## config.mk

```make
export PLATFORM = ihp-sg13g2
export DESIGN_NAME = srt_otf_conv
export DESIGN_NICKNAME = d
export VERILOG_FILES = /design/src/rtl/srt_pkg.sv /design/src/rtl/srt_otf_step.sv /design/src/rtl/srt_otf_conv.sv
export SDC_FILE = /design/constraint.sdc
export NUM_CORES = 1
export LEC_CHECK = 0
export BUFFER_PORTS_ARGS = -buffer_cell sg13g2_buf_1
export CORE_MARGIN = 24
export CORE_UTILIZATION = 59
export DETAILED_ROUTE_END_ITERATION = 16
export PLACE_DENSITY = 0.81
export SYNTH_ARGS = -nofsm -noshare
export SYNTH_HDL_FRONTEND = slang
export SYNTH_SLANG_ARGS = --single-unit
```

## constraint.sdc

```tcl
create_clock -name clk -period 1.79 [get_ports clk]
set_clock_uncertainty 0.15 [all_clocks]
set_input_delay 0.2685 -clock clk [delete_from_list [all_inputs] [get_ports clk]]
set_output_delay 0.2685 -clock clk [all_outputs]
set_load 0.01 [all_outputs]
```

## src/rtl/srt_pkg.sv

```systemverilog
// Shared types for the radix-4 SRT divider: quotient digit encoding and
// the on-the-fly converter state set.
package srt_pkg;

   typedef logic [2:0] qdigit_t;

   localparam qdigit_t QD_ZERO = 3'b000;
   localparam qdigit_t QD_P1   = 3'b001;
   localparam qdigit_t QD_P2   = 3'b010;
   localparam qdigit_t QD_M1   = 3'b111;
   localparam qdigit_t QD_M2   = 3'b110;

   typedef enum logic [1:0] {
      IDLE  = 2'd0,
      ACCUM = 2'd1,
      FINAL = 2'd2,
      DONE  = 2'd3
   } otf_state_t;

   // True for the five codes in {-2..+2}; 011/100/101 are illegal.
   function automatic logic qd_legal(input qdigit_t d);
      case (d)
         QD_ZERO, QD_P1, QD_P2, QD_M1, QD_M2: qd_legal = 1'b1;
         default:                             qd_legal = 1'b0;
      endcase
   endfunction

endpackage

```

## src/rtl/srt_otf_step.sv

```systemverilog
// One radix-4 on-the-fly conversion step: next Q/QM for a single signed digit.
// Purely combinational so two can be chained for a radix-16 variant.
module srt_otf_step
   import srt_pkg::*;
#(
   parameter int unsigned QW = 32
)
(
   input  logic [QW-1:0] q,
   input  logic [QW-1:0] qm,
   input  logic [2:0]    digit,
   output logic [QW-1:0] q_nxt_c,
   output logic [QW-1:0] qm_nxt_c,
   output logic          illegal_c
);

   logic [QW-1:0] q_sh;
   logic [QW-1:0] qm_sh;
   qdigit_t       d;
   logic [1:0]    lo;
   logic [1:0]    lo_m1;

   always_comb begin
      d         = digit;
      q_sh      = q << 2;
      qm_sh     = qm << 2;
      lo        = d[1:0];
      lo_m1     = 2'(lo - 2'd1);
      illegal_c = !qd_legal(d);
      // Zero (and illegal, treated as zero): Q appends 00, QM appends 11.
      q_nxt_c   = q_sh;
      qm_nxt_c  = qm_sh | QW'(2'b11);
      if (!illegal_c && (d != QD_ZERO)) begin
         // For negative digits 4+d and 3+d reduce mod 4 to lo and lo-1.
         if (d[2]) begin
            q_nxt_c  = qm_sh | QW'(lo);
            qm_nxt_c = qm_sh | QW'(lo_m1);
         end else begin
            q_nxt_c  = q_sh | QW'(lo);
            qm_nxt_c = q_sh | QW'(lo_m1);
         end
      end
   end

endmodule

```

## src/rtl/srt_otf_conv.sv

```systemverilog
// Radix-4 SRT on-the-fly quotient converter: accumulates NDIG signed digits
// into Q/QM, applies the negative-remainder correction, hands off the result.
module srt_otf_conv
   import srt_pkg::*;
#(
   parameter int unsigned NDIG = 16
)
(
   input  logic                clk,
   input  logic                rst,
   input  logic                start,
   input  logic                digit_valid,
   output logic                digit_ready,
   input  logic [2:0]          digit,
   input  logic                rem_valid,
   input  logic                rem_neg,
   output logic                q_valid,
   input  logic                q_ready,
   output logic [2*NDIG-1:0]   quotient,
   output logic                busy,
   output logic                err
);

   localparam int unsigned QW = 2 * NDIG;
   localparam int unsigned CW = (NDIG > 1) ? $clog2(NDIG) : 1;

   localparam logic [1:0] ST_IDLE  = 2'(IDLE);
   localparam logic [1:0] ST_ACCUM = 2'(ACCUM);
   localparam logic [1:0] ST_FINAL = 2'(FINAL);
   localparam logic [1:0] ST_DONE  = 2'(DONE);

   logic [1:0]    state, state_nxt;
   logic [QW-1:0] q, q_nxt;
   logic [QW-1:0] qm, qm_nxt;
   logic [CW-1:0] cnt, cnt_nxt;
   logic          err_nxt;
   logic          q_valid_nxt;
   logic [QW-1:0] quotient_nxt;

   logic [QW-1:0] step_q_c;
   logic [QW-1:0] step_qm_c;
   logic          step_illegal_c;

   srt_otf_step #(.QW(QW)) u_step (
      .q         (q),
      .qm        (qm),
      .digit     (digit),
      .q_nxt_c   (step_q_c),
      .qm_nxt_c  (step_qm_c),
      .illegal_c (step_illegal_c)
   );

   // State and datapath registers; status outputs decode the next state.
   always_ff @(posedge clk) begin
      if (rst) begin
         state       <= ST_IDLE;
         q           <= '0;
         qm          <= '1;
         cnt         <= '0;
         err         <= 1'b0;
         q_valid     <= 1'b0;
         quotient    <= '0;
         digit_ready <= 1'b0;
         busy        <= 1'b0;
      end else begin
         state       <= state_nxt;
         q           <= q_nxt;
         qm          <= qm_nxt;
         cnt         <= cnt_nxt;
         err         <= err_nxt;
         q_valid     <= q_valid_nxt;
         quotient    <= quotient_nxt;
         digit_ready <= (state_nxt == ST_ACCUM);
         busy        <= (state_nxt != ST_IDLE);
      end
   end

   // Next-state and datapath update.
   always_comb begin
      state_nxt    = state;
      q_nxt        = q;
      qm_nxt       = qm;
      cnt_nxt      = cnt;
      err_nxt      = err;
      q_valid_nxt  = q_valid;
      quotient_nxt = quotient;
      case (state)
         ST_IDLE: begin
            if (start) begin
               q_nxt     = '0;
               qm_nxt    = '1;
               cnt_nxt   = '0;
               err_nxt   = 1'b0;
               state_nxt = ST_ACCUM;
            end
         end
         ST_ACCUM: begin
            if (digit_valid) begin
               q_nxt   = step_q_c;
               qm_nxt  = step_qm_c;
               cnt_nxt = cnt + CW'(1);
               if (step_illegal_c) begin
                  err_nxt = 1'b1;
               end
               if (cnt == CW'(NDIG - 1)) begin
                  state_nxt = ST_FINAL;
               end
            end
         end
         ST_FINAL: begin
            if (rem_valid) begin
               quotient_nxt = rem_neg ? qm : q;
               q_valid_nxt  = 1'b1;
               state_nxt    = ST_DONE;
            end
         end
         ST_DONE: begin
            if (q_ready) begin
               q_valid_nxt = 1'b0;
               state_nxt   = ST_IDLE;
            end
         end
         default: begin
            state_nxt = ST_IDLE;
         end
      endcase
   end

endmodule

```

## After elaboration in Yosys (flattened, before gate mapping)

Cells that the tools add are included.

| storage, ports and cells | value |
|---|---|
| input port bits | 10 |
| output and inout port bits | 36 |
| bits in registers | 106 |

| operators by class | value |
|---|---|
| reduce and logical (&&, ||, !) cells | 12 |
| multiplexer cells | 28 |
| equality and inequality tests | 14 |
| bitwise operators | 4 |
| add/sub/neg operators | 2 |

Operator list:

| kind | count |
|---|---|
| $mux 32 | 9 |
| $or 32x2->32 | 4 |
| $pmux 32 s2 | 2 |
| $mux 2 | 5 |
| $ne 2x2->1 const B | 5 |
| $mux 4 | 2 |
| $pmux 2 s4 | 1 |
| $pmux 4 s2 | 1 |
| $eq 3x3->1 const B | 2 |
| $mux 1 | 6 |
| $reduce_and 3->1 | 2 |
| $reduce_bool 2->1 | 3 |
| $reduce_or 5->1 | 1 |
| $add 4x1->4 const B | 1 |
| $eq 2x1->1 const B | 2 |
| $eq 2x2->1 const B | 2 |
| $eq 4x4->1 const B | 1 |
| $pmux 1 s2 | 2 |
| $reduce_and 4->1 | 1 |
| $eq 3x1->1 const B | 1 |
| $eq 3x2->1 const B | 1 |
| $logic_not 3->1 | 1 |
| $reduce_bool 3->1 | 1 |
| $logic_not 2->1 | 1 |
| 3 further kinds | 3 |

## Depth between registers and ports, before layout

Gate-level depths: netlist of the first run.

| depth | value |
|---|---|
| depth in word-level cells | 7 |
| gate-level depth with buffers | 7 |

## By module

From an unflattened synthesis of the first run, not the netlist that was laid out.

| second synthesis, totals | value |
|---|---|
| cell total of the unflattened synthesis | 537 |
| area, all modules | 10012.8 um^2 |

By module, submodules not included:

| module | cells an instance | area an instance (um^2) | instances |
|---|---|---|---|
| srt_otf_conv | 459 | 8708.2 | 1 |
| srt_otf_step | 78 | 1304.6 | 1 |

## Least setup slack after synthesis of the first run

No wires, ideal clock.

| timing | value |
|---|---|
| path kind | in2reg |
| start point | in digit[2] |
| end point | reg qm[10] |
| cell stages on the path | 6 |
| slack | 0.557 ns |
| data required time | 1.513 ns |
| data arrival time | 0.956 ns |
| buffers on the path | 2 |
| path through | buf_16 > nand2b_2 > xnor2_1 > buf_8 > o21ai_1 > o21ai_1 |

| between the ends | value |
|---|---|
| cells in the longest elaborated chain, start to end | 7 |

Ends and longest elaborated chain:

| element | RTL line | RTL |
|---|---|---|
| from (decl) | srt_otf_conv.sv:14 | `input logic [2:0] digit,` |
| $eq 3x1->1 (tied with other cells) | srt_pkg.sv:22 | `case (d)` |
| $reduce_or 5->1 | srt_pkg.sv:22 |  |
| $mux 1 | srt_pkg.sv:22 |  |
| $logic_and 1x1->1 | srt_otf_step.sv:33 | `if (!illegal_c && (d != QD_ZERO)) begin` |
| $mux 32 * | srt_otf_step.sv:33 |  |
| $mux 32 * | srt_otf_conv.sv:98 | `if (digit_valid) begin` |
| $pmux 32 s2 * | srt_otf_conv.sv:87 | `case (state)` |
| to (signal assigned) | srt_otf_conv.sv:68 | `qm <= qm_nxt;` |
| to (decl) | srt_otf_conv.sv:34 | `logic [QW-1:0] qm, qm_nxt;` |

Mark *: on every way between the ends. The rest lies on a longest branch, timed or not. The select of a mux whose other input is x is not followed.
A chain may end at the register's enable or synchronous reset.

## Worst setup path after layout of the first run

| timing | value |
|---|---|
| start point | reg state[0] |
| end point | reg qm[15] |

| between the ends | value |
|---|---|
| cells in the longest elaborated chain, start to end | 3 |

Ends and longest elaborated chain:

| element | RTL line | RTL |
|---|---|---|
| from (decl) | srt_otf_conv.sv:32 | `logic [1:0] state, state_nxt;` |
| from (signal assigned) | srt_otf_conv.sv:66 | `state <= state_nxt;` |
| $eq 2x1->1 or $logic_not 2->1 (tied branches) | srt_otf_conv.sv:87 |  |
| $ne 2x2->1 (no line) or $reduce_bool 2->1 (tied branches) | -- |  |
| $reduce_and 3->1 (no line) | -- |  |

Several ways; a longest one is shown, not always the timed one.

==> flow_metrics.tcl, run 1 <==
set metrics [dict create \
    post-place-ws_ns 0.1872 \
    drive_above_1_share 0.04082 \
    cts_buffer_depth 2 \
    multi_input_area_sq_um 4950 \
    setup_viol 0 \
    synthesis.area_sq_um 10810 \
    cts_tree "done" \
    ant_nets 0 \
    overflow 0 \
    die_area_sq_um 33610 \
    grt_usage 0.08186 \
    io_buffer_count 45 \
    nets 839 \
    drt_iter0_drc 313 \
    swShare 0.1806 \
    rsz0062_at_grt "no" \
    p_seq_frac 0.652 \
    dieHeight_um 183.3 \
    htree_levels 4 \
    vias_per_cell 6.092 \
    outcome "finished, violations left" \
    dp_hpwl_mm 15.23 \
    endpoint_kind "register" \
    cts_made_buffers 17 \
    tns_ns 0 \
    cts.hold.buffers_added 0 \
    cts_root_buffer "buf_4" \
    post-route-period-util 0.8822 \
    drt_first_pass_iters 5 \
    initial_core_util 0.6056 \
    clock-sinks 106 \
    fin_crit_ns 1.579 \
    cpMostUsedCell "buf_1" \
    pin_count 46 \
    vias 5075 \
    gp_congestion 0.5086 \
    criticalPathCategory "reg2reg" \
    syn-mean-instance-area_sq_um 16.99 \
    path_buf_inv 3 \
    power_density_nw_per_um2 404.4 \
    path_delay_family "buffers and inverters" \
    power_switching_uw 908.0 \
    slew_headroom 0.8808 \
    antenna_found_initial 0 \
    violations "fanout limit" \
    post-cts-setup-buffer-count 0 \
    core_sq_um 17840 \
    p_total_mw 5.029 \
    crit_path_max_incr_delay_ns 0.25 \
    ys_ff_latch 106 \
    drt_wl_total_mm 19.80 \
    clockPowerShare 0.253 \
    maxSlewViolCount 0 \
    arrival_ns 1.65 \
    cp-startpoint "state[0]" \
    avgRoutedWirePerCell_um 23.76 \
    register_area_sq_um 5193 \
    yosys_warnings 1 \
    pwr-share-comb 0.095 \
    fmax_mhz 633.3 \
    r2r_start "state[0]" \
    clock_latency_ns 0.34 \
    synthCells 636 \
    layout_common_cells "117 x buf_1, 106 x dfrbpq_1, 106 x tiehi, 103 x nor2_1, 93 x mux2_1" \
    critPathSlowestCell "dfrbpq_1" \
    cp.required_ns 1.86 \
    cts.repair.resized 0 \
    grt_pass1_vias 5148 \
    drc 0 \
    num_antenna_cells 0 \
    crit_path_cell_trace "nor2b_1 > buf_1 > buf_1 > buf_1 > nand2b_1 > o21ai_1 > o21ai_1" \
    p_leak_nw 402.5 \
    hp-class "in2reg" \
    drv_fanout 1 \
    hold_violations 0 \
    synth_cell_types 31 \
    grt_pass1_wl_mm 32.71 \
    area_delta_synth_final_pct 15.06 \
    tightest_slew_ns 0.2989 \
    n_tap_cell 0 \
    n_fill_cell 845 \
    die_x_um 183.3 \
    p_int_mw 4.120 \
    irDropWorstVdd_mv 7.036 \
    hp-start "rst" \
    cp_max_fo 8 \
    layout_commonest_cell "buf_1" \
    finalWorstSetupSlack_ns 0.2109 \
    cp-start-kind "register" \
    yosysSeqAreaShare 0.4806 \
    grt_max_degree 17 \
    clkTransAtPathRegs_ns 0.04 \
    core.rowCount 35 \
    drv_cap 0 \
]
## flip-flops by register name (all words and copies together), names as in the netlist
name	flops
busy	1
cnt	4
digit_ready	1
err	1
q	32
q_valid	1
qm	32
quotient	32
state	2
## power by group through the flow
stage               combinational (mW)  sequential [mW]  clock (mW)
floorplan                        0.385             3.29           0
global placement                 0.452             3.31           0
detailed placement               0.465             3.31           0
CTS                              0.469             3.28        1.29
global route                     0.525             3.28        1.39
finish                           0.478             3.28        1.27
## cells in the mapped netlist, drive strengths merged
master | count | area (sq um)
dfrbpq | 106 | 5193
o21ai | 67 | 607.8
nor2 | 103 | 747.5
a221oi | 1 | 14.52
nor2b | 3 | 27.22
tiehi | 1 | 7.258
or3 | 1 | 12.70
nand2b | 35 | 323.0
and2 | 4 | 36.29
a22oi | 31 | 336.3
nand3 | 1 | 9.072
xor2 | 3 | 43.55
nor3 | 62 | 562.5
nand2 | 6 | 47.17
or2 | 3 | 27.22
nand3b | 1 | 12.70
buf | 62 | 624.2
nor4 | 2 | 21.77
xnor2 | 2 | 29.03
and4 | 1 | 14.52
mux2 | 93 | 1687
nand4 | 2 | 21.77
inv | 6 | 32.66
a21oi | 39 | 353.8
and3 | 1 | 12.70
## metal layers
layer	up-vias	GRT usage	wire length [um]	share of wire
Metal5	-	0	48	0.0024
Metal1	2588	-	-	-
Metal3	155	0.1188	8033	0.41
Metal4	5	0.001471	836	0.042
Metal2	2327	0.2190	10880	0.55
## kinds of logic (layout without fill, tap and decap cells)
family,count (synthesis),in the layout,share of synthesized area
compound gates,138,138,0.1215
xor+xnor,5,5,0.006717
buf+inv,68,160,0.06079
flops,106,106,0.4806
mux,93,93,0.1562
other cells,1,106,0.0006717
simple gates,225,225,0.1736
## per-stage QoR
step | hold slack, ns | instances | utilization | area [sq um]
2_1_floorplan | 0.1369 | 741 | - | 11570
3_3_place_gp | 0.1283 | 810 | 0.6730 | 12010
3_5_place_dp | 0.1313 | 810 | 0.6730 | 12010
4_1_cts | 0.01378 | 833 | 0.6968 | 12430
5_1_grt | 0.009661 | 833 | 0.6968 | 12430
6_report | 0.02509 | 833 | 0.6968 | 12430
## worst paths after layout
check | depth (start not counted) | to | slack, ns
min reg2reg | 2 | err | 0.14
max reg2reg | 7 | qm[15] | 0.21
max | 7 | qm[15] | 0.21
min | 2 | q[18] | 0.03
## cell type report
class	count	area share
clock inverters	6	0.002627
inverters	6	0.002627
clock buffers	17	0.03152
tie cells	106	0.06187
flip-flops and latches	106	0.4176
multi-input cells	461	0.3981
repair buffers	131	0.08566
Power figures use the tool's default switching activity.
==> run 2, diff against run 1 <==
Settings changed: PLACE_DENSITY 0.81 to 0.84.
==> flow_metrics.tcl, run 2 (synthesized netlist as in run 1, its figures left out) <==
set metrics [dict create \
    criticalPathCategory "reg2reg" \
    endpoint_kind "register" \
    arrival_ns 1.61 \
    tns_ns 0 \
    grt_max_degree 17 \
    n_fill_cell 825 \
    violations "fanout limit" \
    top_regs "q x32, qm x32, quotient x32" \
    vias 5021 \
    drt_wl_total_mm 19.79 \
    layout_commonest_cell "buf_1" \
    htree_levels 4 \
    cp-start-kind "register" \
    clock_latency_ns 0.34 \
    cp_max_fo 8 \
    rsz0062_at_grt "no" \
    grt_usage 0.08072 \
    drive_above_1_share 0.03957 \
    crit_path_max_incr_delay_ns 0.26 \
    drv_cap 0 \
    initial_core_util 0.6056 \
    ant_nets 0 \
    die_area_sq_um 33610 \
    drt_first_pass_iters 4 \
    post-cts-setup-buffer-count 0 \
    core.rowCount 35 \
    grt_pass1_wl_mm 32.13 \
    drv_fanout 1 \
    clkTransAtPathRegs_ns 0.04 \
    maxSlewViolCount 0 \
    die_x_um 183.3 \
    dp_hpwl_mm 15.19 \
    grt_pass1_vias 5120 \
    slew_headroom 0.9020 \
    irDropWorstVdd_mv 5.250 \
    regToRegEndpoint "q[10]" \
    tightest_slew_ns 0.2458 \
    gp_congestion 0.5066 \
    cts_root_buffer "buf_4" \
    post-place-ws_ns 0.2793 \
    cts_tree "done" \
    cts.hold.buffers_added 0 \
    hold_violations 0 \
    crit_path_cell_trace "buf_2 > nor2b_1 > and2_1 > buf_8 > buf_1 > a22oi_1 > nor2_1" \
    vias_per_cell 6.020 \
    post-route-period-util 0.8623 \
    cts_made_buffers 17 \
    pin_count 46 \
    p_leak_nw 408.5 \
    core_sq_um 17840 \
    r2r_cells 7 \
    drt_iter0_drc 324 \
    area_delta_synth_final_pct 14.74 \
    cp.required_ns 1.86 \
    finalWorstSetupSlack_ns 0.2464 \
    critPathSlowestCell "and2_1" \
    r2r_start "state[1]" \
    clock-sinks 106 \
    setup_viol 0 \
    n_tap_cell 0 \
    fin_crit_ns 1.544 \
    cts.repair.resized 0 \
    reg2reg_slack_ns 0.25 \
    cp-startpoint "state[1]" \
    antenna_found_initial 0 \
    fmax_mhz 647.8 \
    overflow 0 \
    cp-endpoint "q[10]" \
    power_density_nw_per_um2 404.8 \
    cts_buffer_depth 2 \
    outcome "finished, violations left" \
    hp-class "in2reg" \
    drc 0 \
    io_buffer_count 45 \
    num_antenna_cells 0 \
    layout_common_cells "119 x buf_1, 106 x dfrbpq_1, 106 x tiehi, 103 x nor2_1, 93 x mux2_1" \
    avgRoutedWirePerCell_um 23.73 \
    dieHeight_um 183.3 \
    nets 840 \
]
-- run 2: changes by cell type in the layout (fill, tap and decap cells not counted) --
cell	previous run	this run
buf_1	117	119
buf_8	21	19
buf_4	4	2
buf_2	6	9
-- run 2: critical path, delay by kind of cell (launching register included) --
kind                   cells  cell delay, ns
and+or+nand+nor            3            0.46
AOI/OAI and AO/OA          1            0.12
DFF                        1            0.24
buffers and inverters      3            0.45
-- run 2: through the flow --
step / cells / area, sq um / hold WS, ns / power, mW / util
floorplan: 741 / 11570 / 0.1369 / 3.676 / -
global placement: 811 / 11980 / 0.1330 / 3.760 / 0.6711
detailed placement: 811 / 11980 / 0.1243 / 3.775 / 0.6711
CTS: 834 / 12400 / 0.03368 / 5.028 / 0.6949
global route: 834 / 12400 / 0.02993 / 5.187 / 0.6949
finish: 834 / 12400 / 0.05403 / 5.019 / 0.6949
-- run 2: worst min path at each step --
stage          start           to  cells past startpoint
2_1_floorplan    err          err                      2
3_3_place_gp     err          err                      2
3_5_place_dp     err          err                      2
4_1_cts        start  digit_ready                      3
5_1_grt        start  digit_ready                      3
6_report       start  digit_ready                      3
-- run 2: where the power goes --
group,internal [mW],total [mW],switching [mW]
combinational,0.212,0.477,0.265
clock,0.686,1.26,0.577
sequential,3.22,3.28,0.0570
total,4.12,5.02,0.898
-- run 2: layout make-up --
class	instances	area (sq um)	share of cell area
Clock buffer	17	391.9	0.03161
Timing Repair Buffer	132	1031	0.08311
Tie cell	106	769.3	0.06204
Sequential cell	106	5193	0.4188
Inverter	6	32.66	0.002634
Clock inverter	6	32.66	0.002634
Multi-Input combinational cell	461	4950	0.3992
-- run 2: metal layers --
layer,part of all wire,vias up,GRT usage,wire length [um]
Metal3,0.40,188,0.1155,7970
Metal1,-,2584,-,-
Metal4,0.052,0,0.0008026,1028
Metal5,0,-,0,0
Metal2,0.55,2249,0.2187,10790
==> run 3, diff against run 2 <==
Settings changed: SYNTH_HIERARCHICAL from default to 1.
==> flow_metrics.tcl, run 3 <==
set metrics [dict create \
    outcome "finished, violations left" \
    violations "fanout limit" \
    drive_above_1_share 0.03978 \
    maxSlewViolCount 0 \
    yosys_warnings 4 \
    clock_latency_ns 0.33 \
    ys_top_cells_by_count "106 x dfrbpq_1, 94 x mux2_1, 93 x nor2_1" \
    avgRoutedWirePerCell_um 24.16 \
    yosysSeqAreaShare 0.5186 \
    fin_crit_ns 1.469 \
    htree_levels 4 \
    cp.required_ns 1.86 \
    irDropWorstVdd_mv 3.274 \
    hp-start "digit_valid" \
    use_metal3 0.1088 \
    ant_nets 0 \
    core.rowCount 33 \
    drt_iter0_drc 299 \
    vias_per_cell 5.941 \
    core_sq_um 16230 \
    clkTransAtPathRegs_ns 0.04 \
    pin_count 46 \
    drc 0 \
    hold_violations 0 \
    vias 4331 \
    overflow 0 \
    reg2reg_slack_ns 0.32 \
    grt-busiest-layer "Metal2" \
    top_regs "q x32, qm x32, quotient x32" \
    dieHeight_um 178.3 \
    grt_pass1_wl_mm 28.55 \
    cp-start-kind "register" \
    antenna_found_initial 0 \
    power_density_nw_per_um2 415.9 \
    die_x_um 178.3 \
    grt_max_degree 17 \
    n_tap_cell 0 \
    use_metal4 0 \
    layout_common_cells "106 x dfrbpq_1, 106 x tiehi, 100 x buf_1, 94 x mux2_1, 93 x nor2_1" \
    criticalPathCategory "reg2reg" \
    yosys.area.top_type_share 0.5186 \
    post-route-period-util 0.8209 \
    drv_fanout 1 \
    synth_area_leaders "dfrbpq_1 52%, mux2_1 17%, nor2_1 6.7%, a221oi_1 4.6%, nor3_1 3.1%" \
    arrival_ns 1.54 \
    nets 735 \
    cts.hold.buffers_added 0 \
    dpl_cell_area_sq_um 11130 \
    setup_viol 0 \
    cts_made_buffers 17 \
    hp-class "in2reg" \
    r2r_cells 6 \
    synth_cell_types 27 \
    min_path_cells 3 \
    yosysMostFrequentCell "dfrbpq_1" \
    num_antenna_cells 0 \
    cts_tree "done" \
    finalWorstSetupSlack_ns 0.3206 \
    gp_congestion 0.4661 \
    synth_top_area_cell "dfrbpq_1" \
    fin_util 0.7118 \
    r2r_start "state[0]" \
    drv_cap 0 \
    endpoint_kind "register" \
    postLayoutCellArea_sq_um 11550 \
    io_buffer_count 45 \
    initial_core_util 0.6171 \
    cts_root_buffer "buf_4" \
    synthCells 537 \
    die_area_sq_um 31780 \
    grt_util_metal2 0.2128 \
    synthFlopType "dfrbpq_1" \
    area_delta_synth_final_pct 15.35 \
    cts.repair.resized 0 \
    ys_ff_latch 106 \
    cp_max_fo 8 \
    drt_wl_total_mm 17.62 \
    slew_headroom 0.8252 \
    tns_ns 0 \
    rsz0062_at_grt "no" \
    dp_hpwl_mm 13.55 \
    grt_usage 0.07737 \
    grt_pass1_vias 4376 \
    syn-mean-instance-area_sq_um 18.65 \
    post-place-ws_ns 0.2101 \
    p_leak_nw 355.8 \
    p_total_mw 4.804 \
    cts_buffer_depth 2 \
    drt_first_pass_iters 5 \
    tightest_slew_ns 0.4384 \
    fmax_mhz 680.5 \
    regToRegEndpoint "qm[14]" \
    clock-sinks 106 \
    synthesis.area_sq_um 10010 \
    post-cts-setup-buffer-count 0 \
    min_to "state[1]" \
]
## run 3: changes by cell type after synthesis, moves of 10 or more
cell / change
o21ai_1: -62
nand2_1: +11
buf_1: -17
nand3_1: +10
nand2b_1: -32
a221oi_1: +31
inv_1: +31
nor2_1: -10
a21oi_1: -23
nor3_1: -28
## run 3: kinds of logic after synthesis
group | after synthesis | share of synthesized area
mux | 94 | 0.1703
compound gates | 79 | 0.09396
buf+inv | 83 | 0.07448
other cells | 1 | 0.0007248
simple gates | 170 | 0.1361
flops | 106 | 0.5186
xor+xnor | 4 | 0.005799
## run 3: per-stage QoR
step / cells / hold WS [ns]
6_report: 729 / 0.02970
2_1_floorplan: 642 / 0.1229
5_1_grt: 729 / 0.01740
3_5_place_dp: 706 / 0.1299
4_1_cts: 729 / 0.01697
3_3_place_gp: 706 / 0.1254
## run 3: critical path: stages (launching register included)
cell      delay (ns)
dfrbpq_1        0.23
buf_1           0.13
mux2_1          0.21
and2_1          0.19
buf_1           0.17
a221oi_1        0.22
inv_1           0.06
## run 3: how the worst max path moves through the flow
stage | startpoint | endpoint | slack (ns) | depth (start not counted)
floorplan | digit[0] | qm[10] | 0.59 | 6
global placement | digit[1] | qm[9] | 0.28 | 8
detailed placement | digit[1] | qm[25] | 0.21 | 8
CTS | state[0] | qm[14] | 0.32 | 6
global route | state[0] | q[29] | 0.21 | 6
finish | state[0] | qm[14] | 0.32 | 6
## run 3: layout make-up
class,instances,area [sq um]
Inverter,37,201.4
Multi-Input combinational cell,347,4068
Tie cell,106,769.3
Clock buffer,17,391.9
Fill cell,721,4676
Sequential cell,106,5193
Clock inverter,6,32.66
Timing Repair Buffer,110,894.5
## run 3: layer usage
layer,wire length [um],part of all wire
Metal2,10150,0.58
Metal3,6840,0.39
Metal4,623,0.035
Metal5,0,0
## run 3: report_power, final
part           internal, mW  switching [mW]
Sequential             3.16          0.0288
Combinational         0.168           0.202
Clock                 0.684           0.559
